File: src/rtl/seven_seg_if.sv
// Multiplexed seven-segment link: active-low scan lines from the display driver
// plus the reconstructed four-digit frame reported back by the capture block.
interface seven_seg_if;
    logic [7:0] segments;
    logic [3:0] anodes;
    logic [4:0] digit0;
    logic [4:0] digit1;
    logic [4:0] digit2;
    logic [4:0] digit3;
    logic       frame_done;
    logic       frame_err;
    logic       active;

    modport master (
        output segments, anodes,
        input  digit0, digit1, digit2, digit3, frame_done, frame_err, active
    );

    modport slave (
        input  segments, anodes,
        output digit0, digit1, digit2, digit3, frame_done, frame_err, active
    );
endinterface

File: src/rtl/seven_seg_capture.sv
// Rebuilds the four displayed digits from sampled scan lines; capture SETTLE+1 cycles after a stable pattern, publish one cycle later.
// No backpressure: the block is a passive sampler and never stalls the scanning driver.
module seven_seg_capture #(
    parameter int SETTLE  = 4,
    parameter int TIMEOUT = 200000
) (
    input  logic          clk,
    input  logic          rst_n,
    seven_seg_if.slave    bus
);

    localparam int SW = $clog2(SETTLE + 1);
    localparam int TW = $clog2(TIMEOUT + 1);

    logic [11:0]      smp;
    logic [SW-1:0]    stab_cnt;
    logic             armed;
    logic [TW-1:0]    idle_cnt;
    logic [3:0][4:0]  shadow;
    logic [3:0]       shadow_err;
    logic [3:0]       seen;

    logic [11:0]      port_smp;
    logic             stable;
    logic             one_hot;
    logic             capture;
    logic             timeout_hit;
    logic [1:0]       cap_idx;
    logic [4:0]       dec;
    logic [3:0]       seen_nxt;
    logic [3:0]       err_nxt;

    // {err, hex}; undecodable patterns report hex 0 with the error bit set
    function automatic logic [4:0] decode_seg(input logic [6:0] s);
        case (s)
            7'b1000000: return 5'h00;
            7'b1111001: return 5'h01;
            7'b0100100: return 5'h02;
            7'b0110000: return 5'h03;
            7'b0011001: return 5'h04;
            7'b0010010: return 5'h05;
            7'b0000010: return 5'h06;
            7'b1111000: return 5'h07;
            7'b0000000: return 5'h08;
            7'b0010000: return 5'h09;
            7'b0001000: return 5'h0a;
            7'b0000011: return 5'h0b;
            7'b1000110: return 5'h0c;
            7'b0100001: return 5'h0d;
            7'b0000110: return 5'h0e;
            7'b0001110: return 5'h0f;
            default:    return 5'h10;
        endcase
    endfunction

    // Stability is judged by comparing the incoming value against smp, so the
    // counter reaches SETTLE on the same edge that loads the SETTLE-th stable sample.
    always_comb begin
        port_smp    = {bus.anodes, bus.segments};
        stable      = (port_smp == smp);
        one_hot     = smp[11:8] inside {4'b1110, 4'b1101, 4'b1011, 4'b0111};
        capture     = armed && stable && one_hot && (stab_cnt == SW'(SETTLE - 1));
        timeout_hit = !capture && (idle_cnt == TW'(TIMEOUT - 1));
        dec         = decode_seg(smp[6:0]);

        cap_idx = 2'd0;
        case (smp[11:8])
            4'b1101: cap_idx = 2'd1;
            4'b1011: cap_idx = 2'd2;
            4'b0111: cap_idx = 2'd3;
            default: cap_idx = 2'd0;
        endcase

        seen_nxt = seen;
        err_nxt  = shadow_err;
        if (seen == 4'hf || timeout_hit) begin
            seen_nxt = 4'h0;
            err_nxt  = 4'h0;
        end
        if (capture) begin
            seen_nxt[cap_idx] = 1'b1;
            err_nxt[cap_idx]  = dec[4];
        end
    end

    always_ff @(posedge clk or negedge rst_n) begin
        if (!rst_n) begin
            smp            <= 12'hfff;
            stab_cnt       <= '0;
            armed          <= 1'b0;
            idle_cnt       <= '0;
            shadow         <= '0;
            shadow_err     <= 4'h0;
            seen           <= 4'h0;
            bus.digit0     <= 5'h00;
            bus.digit1     <= 5'h00;
            bus.digit2     <= 5'h00;
            bus.digit3     <= 5'h00;
            bus.frame_done <= 1'b0;
            bus.frame_err  <= 1'b0;
            bus.active     <= 1'b0;
        end else begin
            smp <= port_smp;
            if (!stable) begin
                stab_cnt <= '0;
                armed    <= 1'b1;
            end else begin
                if (stab_cnt != SW'(SETTLE))
                    stab_cnt <= stab_cnt + 1'b1;
                if (capture)
                    armed <= 1'b0;
            end

            if (capture)
                shadow[cap_idx] <= {~smp[7], dec[3:0]};
            seen       <= seen_nxt;
            shadow_err <= err_nxt;

            bus.frame_done <= 1'b0;
            if (seen == 4'hf) begin
                bus.digit0     <= shadow[0];
                bus.digit1     <= shadow[1];
                bus.digit2     <= shadow[2];
                bus.digit3     <= shadow[3];
                bus.frame_err  <= |shadow_err;
                bus.frame_done <= 1'b1;
            end

            if (capture) begin
                idle_cnt   <= '0;
                bus.active <= 1'b1;
            end else if (idle_cnt != TW'(TIMEOUT)) begin
                idle_cnt <= idle_cnt + 1'b1;
                if (timeout_hit)
                    bus.active <= 1'b0;
            end
        end
    end

endmodule

File: src/flat_wrapper.sv
// flat-port wrapper written by rule: the top's interface ports become plain ports
module seven_seg_capture_flat 
#(
    parameter int SETTLE  = 4,
    parameter int TIMEOUT = 200000
)
  (clk, rst_n, bus_segments, bus_anodes, bus_digit0, bus_digit1, bus_digit2, bus_digit3, bus_frame_done, bus_frame_err, bus_active);
  seven_seg_if bus_i ();
  input  logic clk;
  input  logic rst_n;
  input wire logic [$bits(bus_i.segments)-1:0] bus_segments;
  input wire logic [$bits(bus_i.anodes)-1:0] bus_anodes;
  output wire logic [$bits(bus_i.digit0)-1:0] bus_digit0;
  output wire logic [$bits(bus_i.digit1)-1:0] bus_digit1;
  output wire logic [$bits(bus_i.digit2)-1:0] bus_digit2;
  output wire logic [$bits(bus_i.digit3)-1:0] bus_digit3;
  output wire logic [$bits(bus_i.frame_done)-1:0] bus_frame_done;
  output wire logic [$bits(bus_i.frame_err)-1:0] bus_frame_err;
  output wire logic [$bits(bus_i.active)-1:0] bus_active;
  assign bus_i.segments = bus_segments;
  assign bus_i.anodes = bus_anodes;
  assign bus_digit0 = bus_i.digit0;
  assign bus_digit1 = bus_i.digit1;
  assign bus_digit2 = bus_i.digit2;
  assign bus_digit3 = bus_i.digit3;
  assign bus_frame_done = bus_i.frame_done;
  assign bus_frame_err = bus_i.frame_err;
  assign bus_active = bus_i.active;
  seven_seg_capture #(.SETTLE(SETTLE), .TIMEOUT(TIMEOUT)) u_core (.clk(clk), .rst_n(rst_n), .bus(bus_i));
endmodule
File: config.mk
export PLATFORM = ihp-sg13g2
export DESIGN_NAME = seven_seg_capture_flat
export DESIGN_NICKNAME = d
export VERILOG_FILES = /design/src/rtl/seven_seg_if.sv /design/src/rtl/seven_seg_capture.sv /design/src/flat_wrapper.sv
export SDC_FILE = /design/constraint.sdc
export NUM_CORES = 1
export LEC_CHECK = 0
export BUFFER_PORTS_ARGS = -buffer_cell sg13g2_buf_2
export CAP_MARGIN = 20
export CORE_MARGIN = 20
export CORE_UTILIZATION = 35
export DETAILED_ROUTE_END_ITERATION = 12
export SYNTH_ARGS = -nofsm -noshare
export SYNTH_HDL_FRONTEND = slang
export SYNTH_SLANG_ARGS = --single-unit
export TNS_END_PERCENT = 50
File: constraint.sdc
create_clock -name clk -period 4.9 [get_ports clk]
set_clock_uncertainty 0.15 [all_clocks]
set_input_delay 0.98 -clock clk [delete_from_list [all_inputs] [get_ports clk]]
set_output_delay 0.98 -clock clk [all_outputs]
set_load 0.005 [all_outputs]
# ---- After elaboration in Yosys (flattened, before gate mapping)
# Index checks and enable logic that the tools add are counted.
dict set report word_totals {
  ff_bits 85
}
dict set report classes {
  n_addsub 2
  n_bitwise 2
  n_eq_ne 27
  order_cmp 2
  n_mux 22
  reduce_logical 13
}
# operator count
set ops {}
lappend ops {{case mux 5 bit (16 select lines)} 1}
lappend ops {{2-to-1 mux 18 bit} 2}
lappend ops {{equality test 7 bit, second input constant} 4}
lappend ops {{equality test 7 x 5 -> 1 bit, second input constant} 3}
lappend ops {{equality test 7 x 6 -> 1 bit, second input constant} 3}
lappend ops {{bitwise mux 20 bit} 1}
lappend ops {{adder 18 x 1 -> 18 bit, second input constant} 1}
lappend ops {{equality test 18 bit, second input constant} 1}
lappend ops {{!= test 18 bit, second input constant} 1}
lappend ops {{equality test 4 bit, second input constant} 4}
lappend ops {{2-to-1 mux 4 bit} 4}
lappend ops {{equality test 7 x 2 -> 1 bit, second input constant} 2}
lappend ops {{equality test 7 x 4 -> 1 bit, second input constant} 2}
lappend ops {{equality test 12 bit} 1}
lappend ops {{demux 5 bit (select 2 bit)} 1}
lappend ops {{equality test 7 x 3 -> 1 bit, second input constant} 1}
lappend ops {{zero test 7 bit} 1}
lappend ops {{2-to-1 mux 1 bit} 7}
lappend ops {{2-to-1 mux 3 bit} 2}
lappend ops {{case mux 2 bit (3 select lines)} 1}
lappend ops {{logical AND 1 bit} 5}
lappend ops {{2-to-1 mux 5 bit} 1}
lappend ops {{bitwise mux 4 bit} 1}
lappend ops {{equality test 4 x 3 -> 1 bit, second input constant} 1}
lappend ops {{15 further kinds} 17}

# ---- Logic depth before layout (Yosys ltp)
# Gate-level depths: netlist of run 1.
dict set report logic_depth {
  ltp_word 10
  depth_mapped 8
}

# ---- Worst setup path after synthesis of run 1
# OpenSTA, ideal clock, no wires.
dict set report synth_timing {
  path_kind {input-to-reg}
  start {input port bus_segments[1]}
  end {register u_core.shadow[7] (netlist name)}
  setup_time_ns 0.123
  cell_stages 6
  t_arrival_ns 2.042
  setup_slack_ns 2.585
  required_time_ns 4.627
  path_buffers 1
  cell_sequence {xnor2_1 or4_1 or4_1 buf_4 nor4_2 mux2_1}
}
dict set report synth_between {
  elab_chain_len 4
}
# item line
set synth_rtl {}
lappend synth_rtl {{start, declared} flat_wrapper.sv:11} ;# input wire logic [$bits(bus_i.segments)-1:0] bus_segments;
lappend synth_rtl {{equality test 12 bit} seven_seg_capture.sv:60} ;# stable = (port_smp == smp);
lappend synth_rtl {{logical AND 1 bit (3 in series)} seven_seg_capture.sv:62} ;# capture = armed && stable && one_hot && (stab_cnt == SW'(SETTLE - 1));
lappend synth_rtl {{end signal, assigned by index} seven_seg_capture.sv:115} ;# shadow[cap_idx] <= {~smp[7], dec[3:0]};
lappend synth_rtl {{end, declared} seven_seg_capture.sv:19} ;# logic [3:0][4:0] shadow;
# Every way passes these cells.
# A chain may end at the register's enable or synchronous reset.

# ---- Final worst setup path of run 1
dict set report layout_timing {
  start {input port bus_anodes[3]}
  end {register u_core.shadow[6] (netlist name)}
}
dict set report layout_between {
  elab_chain_len 4
}
# item line
set layout_rtl {}
lappend layout_rtl {{start, declared} flat_wrapper.sv:12} ;# input wire logic [$bits(bus_i.anodes)-1:0] bus_anodes;
lappend layout_rtl {{equality test 12 bit} seven_seg_capture.sv:60}
lappend layout_rtl {{logical AND 1 bit (3 in series)} seven_seg_capture.sv:62}
# Every way passes these cells.

==> flow_summary.toml, run 1 <==
[power]
seqPwrFrac_pct = 56.0
intPower_w = 0.00148
sw_frac_of_total_pct = 15.3
pwr-share-clk_pct = 40.8
ir_drop_mv = 3.18
p_comb_share_pct = 3.1
power_density_mw_per_mm2 = 212
leakagePower_nw = 740
p_sw_w = 0.000269

[timing]
slew_headroom_pct = 83.4
fin_crit_sh_pct = 47.6
drv_fanout = 1
setup_violations = 0
hold_violations = 0
min_period_ns = 2.33
max_freq_ghz = 0.429
tightest_slew_ns = 0.416
rsz0062_at_grt = "false"
slew_violations = 0
tns_ns = 0

[layout]
final_common_cell = "dfrbpq_1"
num_antenna_cells = 0
syn_to_final_growth_pct = 16.5
final_cell_mix = "dfrbpq_1, mux2_1, buf_2"
final_cells = 423
drive_gt1_share_pct = 13.7
num-nets-final = 428

[worst_setup_path]
crit_type = "primary input to flip-flop"
worstPathRequired_ns = 4.92
arrival_ns = 2.36
endpoint_kind = "flip-flop"
cp_max_fo = 8
cp-start-kind = "primary input"

[placement]
gp_congestion = 0.492
post-dp-hpwl_mm = 8.08
place_inst = 395
io_buffers = 36

[clocking]
htreeDepth = 4
cts_setup_buffers = 0
cts_root_buf = "buf_8"
cts_sinks = 85
clk_latency_ns = 0.29
clkTransAtPathRegs_ns = 0.03
ctsLongestPathBuffers = 2
ctsHoldBuffers = 0
tritoncts = "done"
cts-resized-gates = 0
cts_buffers = 17

[die]
die_w_um = 182
fp.dieArea_sq_mm = 0.0333
num_tap_cells = 0
coreArea_sq_mm = 0.0193
dieHeight_um = 182
rows = 36
initial_core_util_pct = 36.7
ios = 37

[route]
drt-total-wl_mm = 10.7
wl_per_cell_um = 25.4
first_pass_iters = 4
post-route-drc-count = 0
post_drt_via_cell_ratio = 6.23
final_antenna_net_count = 0
drtIter0Drc = 126
vias = 2634

[synthesis]
syn_nets = 362
yosysWarnings = 1
ys_ff_latch = 85
synth_area_per_cell_sq_um = 20.4
syn-cell-area_sq_mm = 0.00709
ys_seq_area_share_pct = 58.7
netlist_instances = 348
synth_cell_types = 30

[global_routing]
grt_pass1_vias = 2758
grt_pass1_wl_mm = 17.4
grt_max_degree = 17
grt_usage_pct = 4.56
antenna_found_initial = 0
overflow = 0

[run]
cap_viol_max_count = 0

[status]
status = "complete, but fails checks"
violations = "max-fanout violations"

[hold_path]
hp-class = "flip-flop to flip-flop"
[synth_stat cells (all sizes together)]
master   n  area, sq um
nor3     6         61.7
buf     15          154
or4      5         72.6
dfrbpq  85         4160
xor2    18          261
a22oi    6         65.1
and3     1         12.7
nor2b    2         18.1
nor2    32          240
inv     22          120
or3      1         12.7
a21oi    5         45.4
xnor2   15          218
or2      3         27.2
nand3b   1         12.7
and4     5         72.6
and2     5         45.4
nand2b   7         63.5
o21ai   13          118
nand4   13          142
nor4    11          142
nand2   25          181
mux2    41          744
nand3   11         99.8
[power groups by stage]
stage          Sequential [W]  Clock, W  Combinational, W
2_1_floorplan        0.000984         0         0.0000358
3_3_place_gp         0.000989         0         0.0000533
3_5_place_dp         0.000989         0         0.0000549
4_1_cts              0.000981  0.000728         0.0000555
5_1_grt              0.000983  0.000753         0.0000620
6_report             0.000981  0.000715         0.0000550
[critical path, cell delays in order]
cell	delay [ns]
buf_2	0.07
xnor2_1	0.12
or4_1	0.20
or4_1	0.26
buf_1	0.18
nor4_2	0.32
mux2_1	0.24
[registers in the layout, indices dropped and copies added, names as in the netlist]
register	cells
u_core.bus.frame_err	1
u_core.seen	4
u_core.armed	1
u_core.smp	12
u_core.stab_cnt	3
u_core.bus.frame_done	1
u_core.bus.digit3	5
u_core.shadow_err	4
u_core.bus.digit1	5
u_core.bus.active	1
u_core.shadow	20
u_core.idle_cnt	18
u_core.bus.digit2	5
u_core.bus.digit0	5
[metal layers]
| layer | up-vias | track usage (%) | wire length [um] |
|---|---|---|---|
| Metal1 | 1403 | - | - |
| Metal2 | 1196 | 11.1 | 5590 |
| Metal3 | 35 | 7.53 | 4990 |
| Metal4 | 0 | 0.0539 | 169 |
| Metal5 | - | 0 | 0 |
[stage by stage]
stage          hold WS (ns)  power (W)  area [sq um]  setup WS, ns  util, %
2_1_floorplan         0.119    0.00102          7090          2.59        -
3_3_place_gp          0.127    0.00104          7450          2.30     38.6
3_5_place_dp          0.128    0.00104          7450          2.25     38.6
4_1_cts               0.136    0.00176          8260          2.55     42.7
5_1_grt               0.152    0.00180          8260          2.47     42.7
6_report              0.132    0.00175          8260          2.57     42.7
[path summary, 6_finish.rpt]
check                                                       from                          endpoint  slack (ns)  depth (start not counted)
worst min-delay path            u_core.bus.frame_err$_DFFE_PN0P_  u_core.bus.frame_err$_DFFE_PN0P_        0.13                          2
worst min register to register  u_core.bus.frame_err$_DFFE_PN0P_  u_core.bus.frame_err$_DFFE_PN0P_        0.13                          2
worst max-delay path                               bus_anodes[3]      u_core.shadow[6]$_DFFE_PN0P_        2.57                          7
max in group asynchronous                                  rst_n  u_core.bus.digit1[3]$_DFFE_PN0P_        2.71                          6
worst max register to register          u_core.smp[11]$_DFF_PN1_      u_core.shadow[6]$_DFFE_PN0P_        3.03                          6
min in group asynchronous                                  rst_n           u_core.smp[9]$_DFF_PN1_        0.78                          1
[cell families (layout without fill, tap and decap cells)]
family / after synthesis / count (layout) / share of synthesized area [%]
and+or+nand+nor: 128 / 128 / 17.0
DFF: 85 / 85 / 58.7
muxes: 41 / 41 / 10.5
buffers and inverters: 37 / 112 / 3.86
xor gates and xnor gates: 33 / 33 / 6.75
AOI/OAI and AO/OA: 24 / 24 / 3.22
[area by class of cell]
type,count,area (sq um)
clock buffers,17,749
clock inverters,11,59.9
fillers,1158,11100
inverters,22,120
multi-input cells,226,2650
flip-flops and latches,85,4160
repair buffers,62,515
Note: power is estimated with default switching activity, not from simulation.
==> inputs of run 2 (changes only) <==
clock period = 2.35 ns   (was 4.9 ns; I/O delays follow)
==> run 2 against run 1 <==
  * Largest cell class unchanged
  * Design area up 0.26%
  * Power up 110%
  * Die area unchanged
  * Sequential share of layout area down 0.13 points
  * Register-to-register slack worse by 2.6 ns
  * Critical path depth unchanged
  * Cell count up 0.71%
  * The run still ends with max-fanout violations unresolved
  * Utilization up 0.11 points
  * Clock-buffer cell count unchanged
  * Sequential power up 110%
==> flow_summary.toml, run 2 (synthesis gave the netlist of run 1 again) <==
[layout]
postLayoutCellArea_sq_mm = 0.00828
final_cells = 426
syn_to_final_growth_pct = 16.8
largest_registers = "u_core.shadow: 20 flops, u_core.idle_cnt: 18 flops, u_core.smp: 12 flops"
largest_reg_flops = 20
num-nets-final = 431
num_antenna_cells = 0
final_common_cell = "dfrbpq_1"
final_cell_mix = "dfrbpq_1, mux2_1, buf_2"
top_register = "u_core.shadow"
drive_gt1_share_pct = 13.6

[global_routing]
metal3_usage_pct = 7.47
grt_busiest_layer = "Metal2"
grt_pass1_vias = 2797
grt_max_degree = 17
gr-usage-metal4_pct = 0.0135
grtUsagemetal2_pct = 11.5
overflow = 0
grt_pass1_wl_mm = 17.7
antenna_found_initial = 0
grt_usage_pct = 4.63

[die]
ios = 37
die_w_um = 182
num_tap_cells = 0
initial_core_util_pct = 36.7
dieHeight_um = 182
rows = 36
fp.dieArea_sq_mm = 0.0333
coreArea_sq_mm = 0.0193

[power]
power_density_mw_per_mm2 = 442
leakagePower_nw = 743
ir_drop_mv = 8.32

[timing]
max_freq_ghz = 0.533
worst_hold_slack_ns = 0.134
tightest_slew_ns = 0.366
tns_ns = 0
rsz0062_at_grt = "false"
hold_violations = 0
min_period_ns = 1.88
slew_headroom_pct = 85.4
drv_fanout = 1
fin_crit_sh_pct = 79.8
setup_violations = 0
slew_violations = 0

[route]
drt-total-wl_mm = 10.8
wl_per_cell_um = 25.3
post_drt_via_cell_ratio = 6.15
drtIter0Drc = 115
post-route-drc-count = 0
first_pass_iters = 4
vias = 2622
final_antenna_net_count = 0

[clocking]
tritoncts = "done"
htreeDepth = 4
ctsLongestPathBuffers = 2
cts_buffers = 17
clkTransAtPathRegs_ns = 0.03
cts_root_buf = "buf_8"
cts_sinks = 85
clk_latency_ns = 0.29
ctsHoldBuffers = 0
cts_setup_buffers = 0
cts-resized-gates = 0

[run]
cap_viol_max_count = 0

[worst_setup_path]
crit_type = "flip-flop to flip-flop"
endpoint_kind = "flip-flop"
cp_max_fo = 8
worstPathRequired_ns = 2.35
cp-start-kind = "flip-flop"
arrival_ns = 1.88

[placement]
place_inst = 398
io_buffers = 36
gp_congestion = 0.488
dpl_cell_area_sq_mm = 0.00748
post-dp-hpwl_mm = 8.19

[status]
violations = "max-fanout violations"
status = "complete, but fails checks"

[hold_path]
hp-class = "flip-flop to flip-flop"
## run 2: changes by cell type in the layout (fill, tap and decap cells not counted), sizes merged
| cell | previous run | this run |
|---|---|---|
| buf | 79 | 82 |
## run 2: worst paths after layout
check / to / start / cells past startpoint / slack, ns
max in group asynchronous: u_core.seen[3]$_DFF_PN0_ / rst_n / 3 / 1.25
worst min register to register: u_core.bus.frame_err$_DFFE_PN0P_ / u_core.bus.frame_err$_DFFE_PN0P_ / 2 / 0.13
worst min-delay path: u_core.bus.frame_err$_DFFE_PN0P_ / u_core.bus.frame_err$_DFFE_PN0P_ / 2 / 0.13
min in group asynchronous: u_core.smp[6]$_DFF_PN1_ / rst_n / 1 / 0.28
worst max register to register: u_core.shadow_err[0]$_DFF_PN0_ / u_core.smp[11]$_DFF_PN1_ / 7 / 0.47
worst max-delay path: u_core.shadow_err[0]$_DFF_PN0_ / u_core.smp[11]$_DFF_PN1_ / 7 / 0.47
## run 2: area by class of cell
type	instances	area, sq um
clock buffer	17	749
clock inverter	11	59.9
fill	1140	11000
inverter	22	120
multi-input combinational	226	2650
sequential	85	4160
timing repair buffer	65	537
## run 2: critical path, cell delays in order (launching register included)
cell and delay (ns):
dfrbpq_1 0.28, xnor2_1 0.12, or4_1 0.20, or4_1 0.22, buf_1 0.17, o21ai_1 0.35, nand4_1 0.19, o21ai_1 0.06
## run 2: metal layers
metal   vias to the layer above  wire length (um)
Metal1                     1410                 -
Metal2                     1178              5640
Metal3                       34              4990
Metal4                        0               147
Metal5                        -                 0
## run 2: metrics by stage
step	worst slack, ns	utilization [%]	total power (W)
6_report	0.474	42.8	0.00366
5_1_grt	0.297	42.8	0.00376
4_1_cts	0.484	42.8	0.00369
3_5_place_dp	0.236	38.7	0.00218
3_3_place_gp	0.278	38.7	0.00217
2_1_floorplan	0.545	-	0.00213
## run 2: report_power, final
part	switching, W	total, W	internal [W]
sequential	0.0000372	0.00205	0.00201
combinational	0.0000679	0.000117	0.0000487
clock	0.000464	0.00150	0.00103
==> inputs of run 3 (changes only) <==
clock period = 1.85 ns   (was 2.35 ns; I/O delays follow)
==> run 3 against run 2 <==
  * Combinational power is 27% higher
  * Clock-buffer cell count unchanged
  * Routed wire length fell by 0.83%
  * Clock power increased by 27%
  * Critical path depth grew 1
  * The flow still finishes with violations (max-fanout violations)
  * Die area unchanged
  * Power increased by 27%
  * Fmax up 9.6%
  * Critical endpoint unchanged
  * Sequential share of layout area fell by 0.52 points
  * Highest routed layer unchanged
  * Largest cell class unchanged
==> flow_summary.toml, run 3 (synthesis gave the netlist of run 1 again) <==
[clocking]
clk_latency_ns = 0.29
clkTransAtPathRegs_ns = 0.03
tritoncts = "done"
cts_root_buf = "buf_8"
cts_buffers = 17
ctsHoldBuffers = 0
ctsLongestPathBuffers = 2
cts_setup_buffers = 0
cts_sinks = 85
cts-resized-gates = 0
htreeDepth = 4

[timing]
slew_headroom_pct = 83.3
tns_ns = 0
slew_violations = 0
max_freq_ghz = 0.585
hold_violations = 0
fin_crit_sh_pct = 92.5
rsz0062_at_grt = "false"
tightest_slew_ns = 0.419
timing.final.ws_setup_ns = 0.139
drv_fanout = 1
min_period_ns = 1.71
setup_violations = 0

[worst_setup_path]
worstPathRequired_ns = 1.85
arrival_ns = 1.71
cp_max_fo = 8
r2r-start = "u_core.smp[8]$_DFF_PN1_"
r2r_slack_ns = 0.14
crit_type = "flip-flop to flip-flop"
r2r-end = "u_core.shadow_err[0]$_DFF_PN0_"
cp-start-kind = "flip-flop"
endpoint_kind = "flip-flop"
reg2regPathDepth = 8

[route]
first_pass_iters = 4
drtIter0Drc = 95
drt-total-wl_mm = 10.7
metal3_wirelength_mm = 4.88
wl_metal4_um = 167
vias = 2601
post_drt_via_cell_ratio = 6.01
wl_per_cell_um = 24.7
final_antenna_net_count = 0
wl_metal2_mm = 5.64
post-route-drc-count = 0

[global_routing]
overflow = 0
grt_max_degree = 17
grt_pass1_wl_mm = 17.9
grt_pass1_vias = 2879
antenna_found_initial = 0
grt_usage_pct = 4.64

[die]
initial_core_util_pct = 36.7
ios = 37
die_w_um = 182
num_tap_cells = 0
rows = 36
fp.dieArea_sq_mm = 0.0333
coreArea_sq_mm = 0.0193
dieHeight_um = 182

[power]
ir_drop_mv = 7.44
seqPwrFrac_pct = 56.0
p_comb_share_pct = 3.2
intPower_w = 0.00392
pwr-share-clk_pct = 40.8
power_density_mw_per_mm2 = 555
p_sw_w = 0.000718
leakagePower_nw = 739
sw_frac_of_total_pct = 15.5

[layout]
final.fill_count = 1135
num_antenna_cells = 0
top_register = "u_core.shadow"
largest_reg_flops = 20
final_cell_mix = "dfrbpq_1, mux2_1, buf_2"
syn_to_final_growth_pct = 18.0
largest_registers = "u_core.shadow: 20 flops, u_core.idle_cnt: 18 flops, u_core.smp: 12 flops"
num-nets-final = 438
final_common_cell = "dfrbpq_1"
drive_gt1_share_pct = 14.8

[status]
status = "complete, but fails checks"
violations = "max-fanout violations"

[placement]
io_buffers = 36
dp_slack_ns = 0.0255
post-dp-hpwl_mm = 8.24
gp_congestion = 0.489

[run]
cap_viol_max_count = 0

[hold_path]
hp-class = "primary input to flip-flop"
hold_start = "bus_segments[6]"
hold_depth = 2
worstHoldEndpoint = "u_core.smp[6]$_DFF_PN1_"
[run 3: cell count changes in the layout (fill, tap and decap cells not counted), sizes merged]
cell / delta
buf: +7
[run 3: worst max-delay path by stage]
stage                            startpoint  depth (start not counted)                              to  slack [ns]
finish              u_core.smp[8]$_DFF_PN1_                          8  u_core.shadow_err[0]$_DFF_PN0_        0.14
global route        u_core.smp[8]$_DFF_PN1_                          8  u_core.shadow_err[0]$_DFF_PN0_        0.02
CTS                 u_core.smp[8]$_DFF_PN1_                          8  u_core.shadow_err[0]$_DFF_PN0_        0.14
detailed placement            bus_anodes[3]                          9  u_core.shadow_err[0]$_DFF_PN0_        0.03
global placement              bus_anodes[3]                          8   u_core.shadow[17]$_DFFE_PN0P_        0.06
floorplan                   bus_segments[1]                          6    u_core.shadow[7]$_DFFE_PN0P_        0.15
[run 3: layout make-up]
type	instances	area (sq um)	area share (%)
multi-input cells	226	2650	31.7
inverters	22	120	1.43
repair buffers	72	624	7.46
flip-flops and latches	85	4160	49.7
clock buffers	17	749	8.95
clock inverters	11	59.9	0.715
[run 3: power by group through the flow]
stage | clock network [W] | registers, W | logic (W)
after global placement | 0 | 0.00262 | 0.000145
after CTS | 0.00193 | 0.00260 | 0.000150
after global routing | 0.00200 | 0.00261 | 0.000169
after floorplan | 0 | 0.00261 | 0.0000948
after detailed placement | 0 | 0.00262 | 0.000149
final | 0.00190 | 0.00260 | 0.000149
[run 3: metal layers]
| metal | vias up | global-route usage (%) | part of all wire [%] |
|---|---|---|---|
| Metal3 | 40 | 7.63 | 46 |
| Metal2 | 1139 | 11.4 | 53 |
| Metal1 | 1422 | - | - |
| Metal5 | - | 0 | 0 |
| Metal4 | 0 | 0 | 1.6 |
[run 3: critical path: stages, from the launching register on]
cell and delay [ns]:
dfrbpq_1 0.29, xor2_1 0.19, nand4_1 0.16, or4_1 0.23, buf_4 0.11, o21ai_1 0.09
buf_2 0.14, nand4_1 0.13, o21ai_1 0.07
[run 3: stage by stage]
step / power (W) / cell area (sq um) / utilization, % / instances / hold WS, ns
2_1_floorplan: 0.00270 / 7090 / - / 348 / 0.119
3_3_place_gp: 0.00276 / 7560 / 39.1 / 405 / 0.129
3_5_place_dp: 0.00277 / 7560 / 39.1 / 405 / 0.134
4_1_cts: 0.00468 / 8370 / 43.3 / 433 / 0.0420
5_1_grt: 0.00477 / 8370 / 43.3 / 433 / 0.0221
6_report: 0.00464 / 8370 / 43.3 / 433 / 0.0490
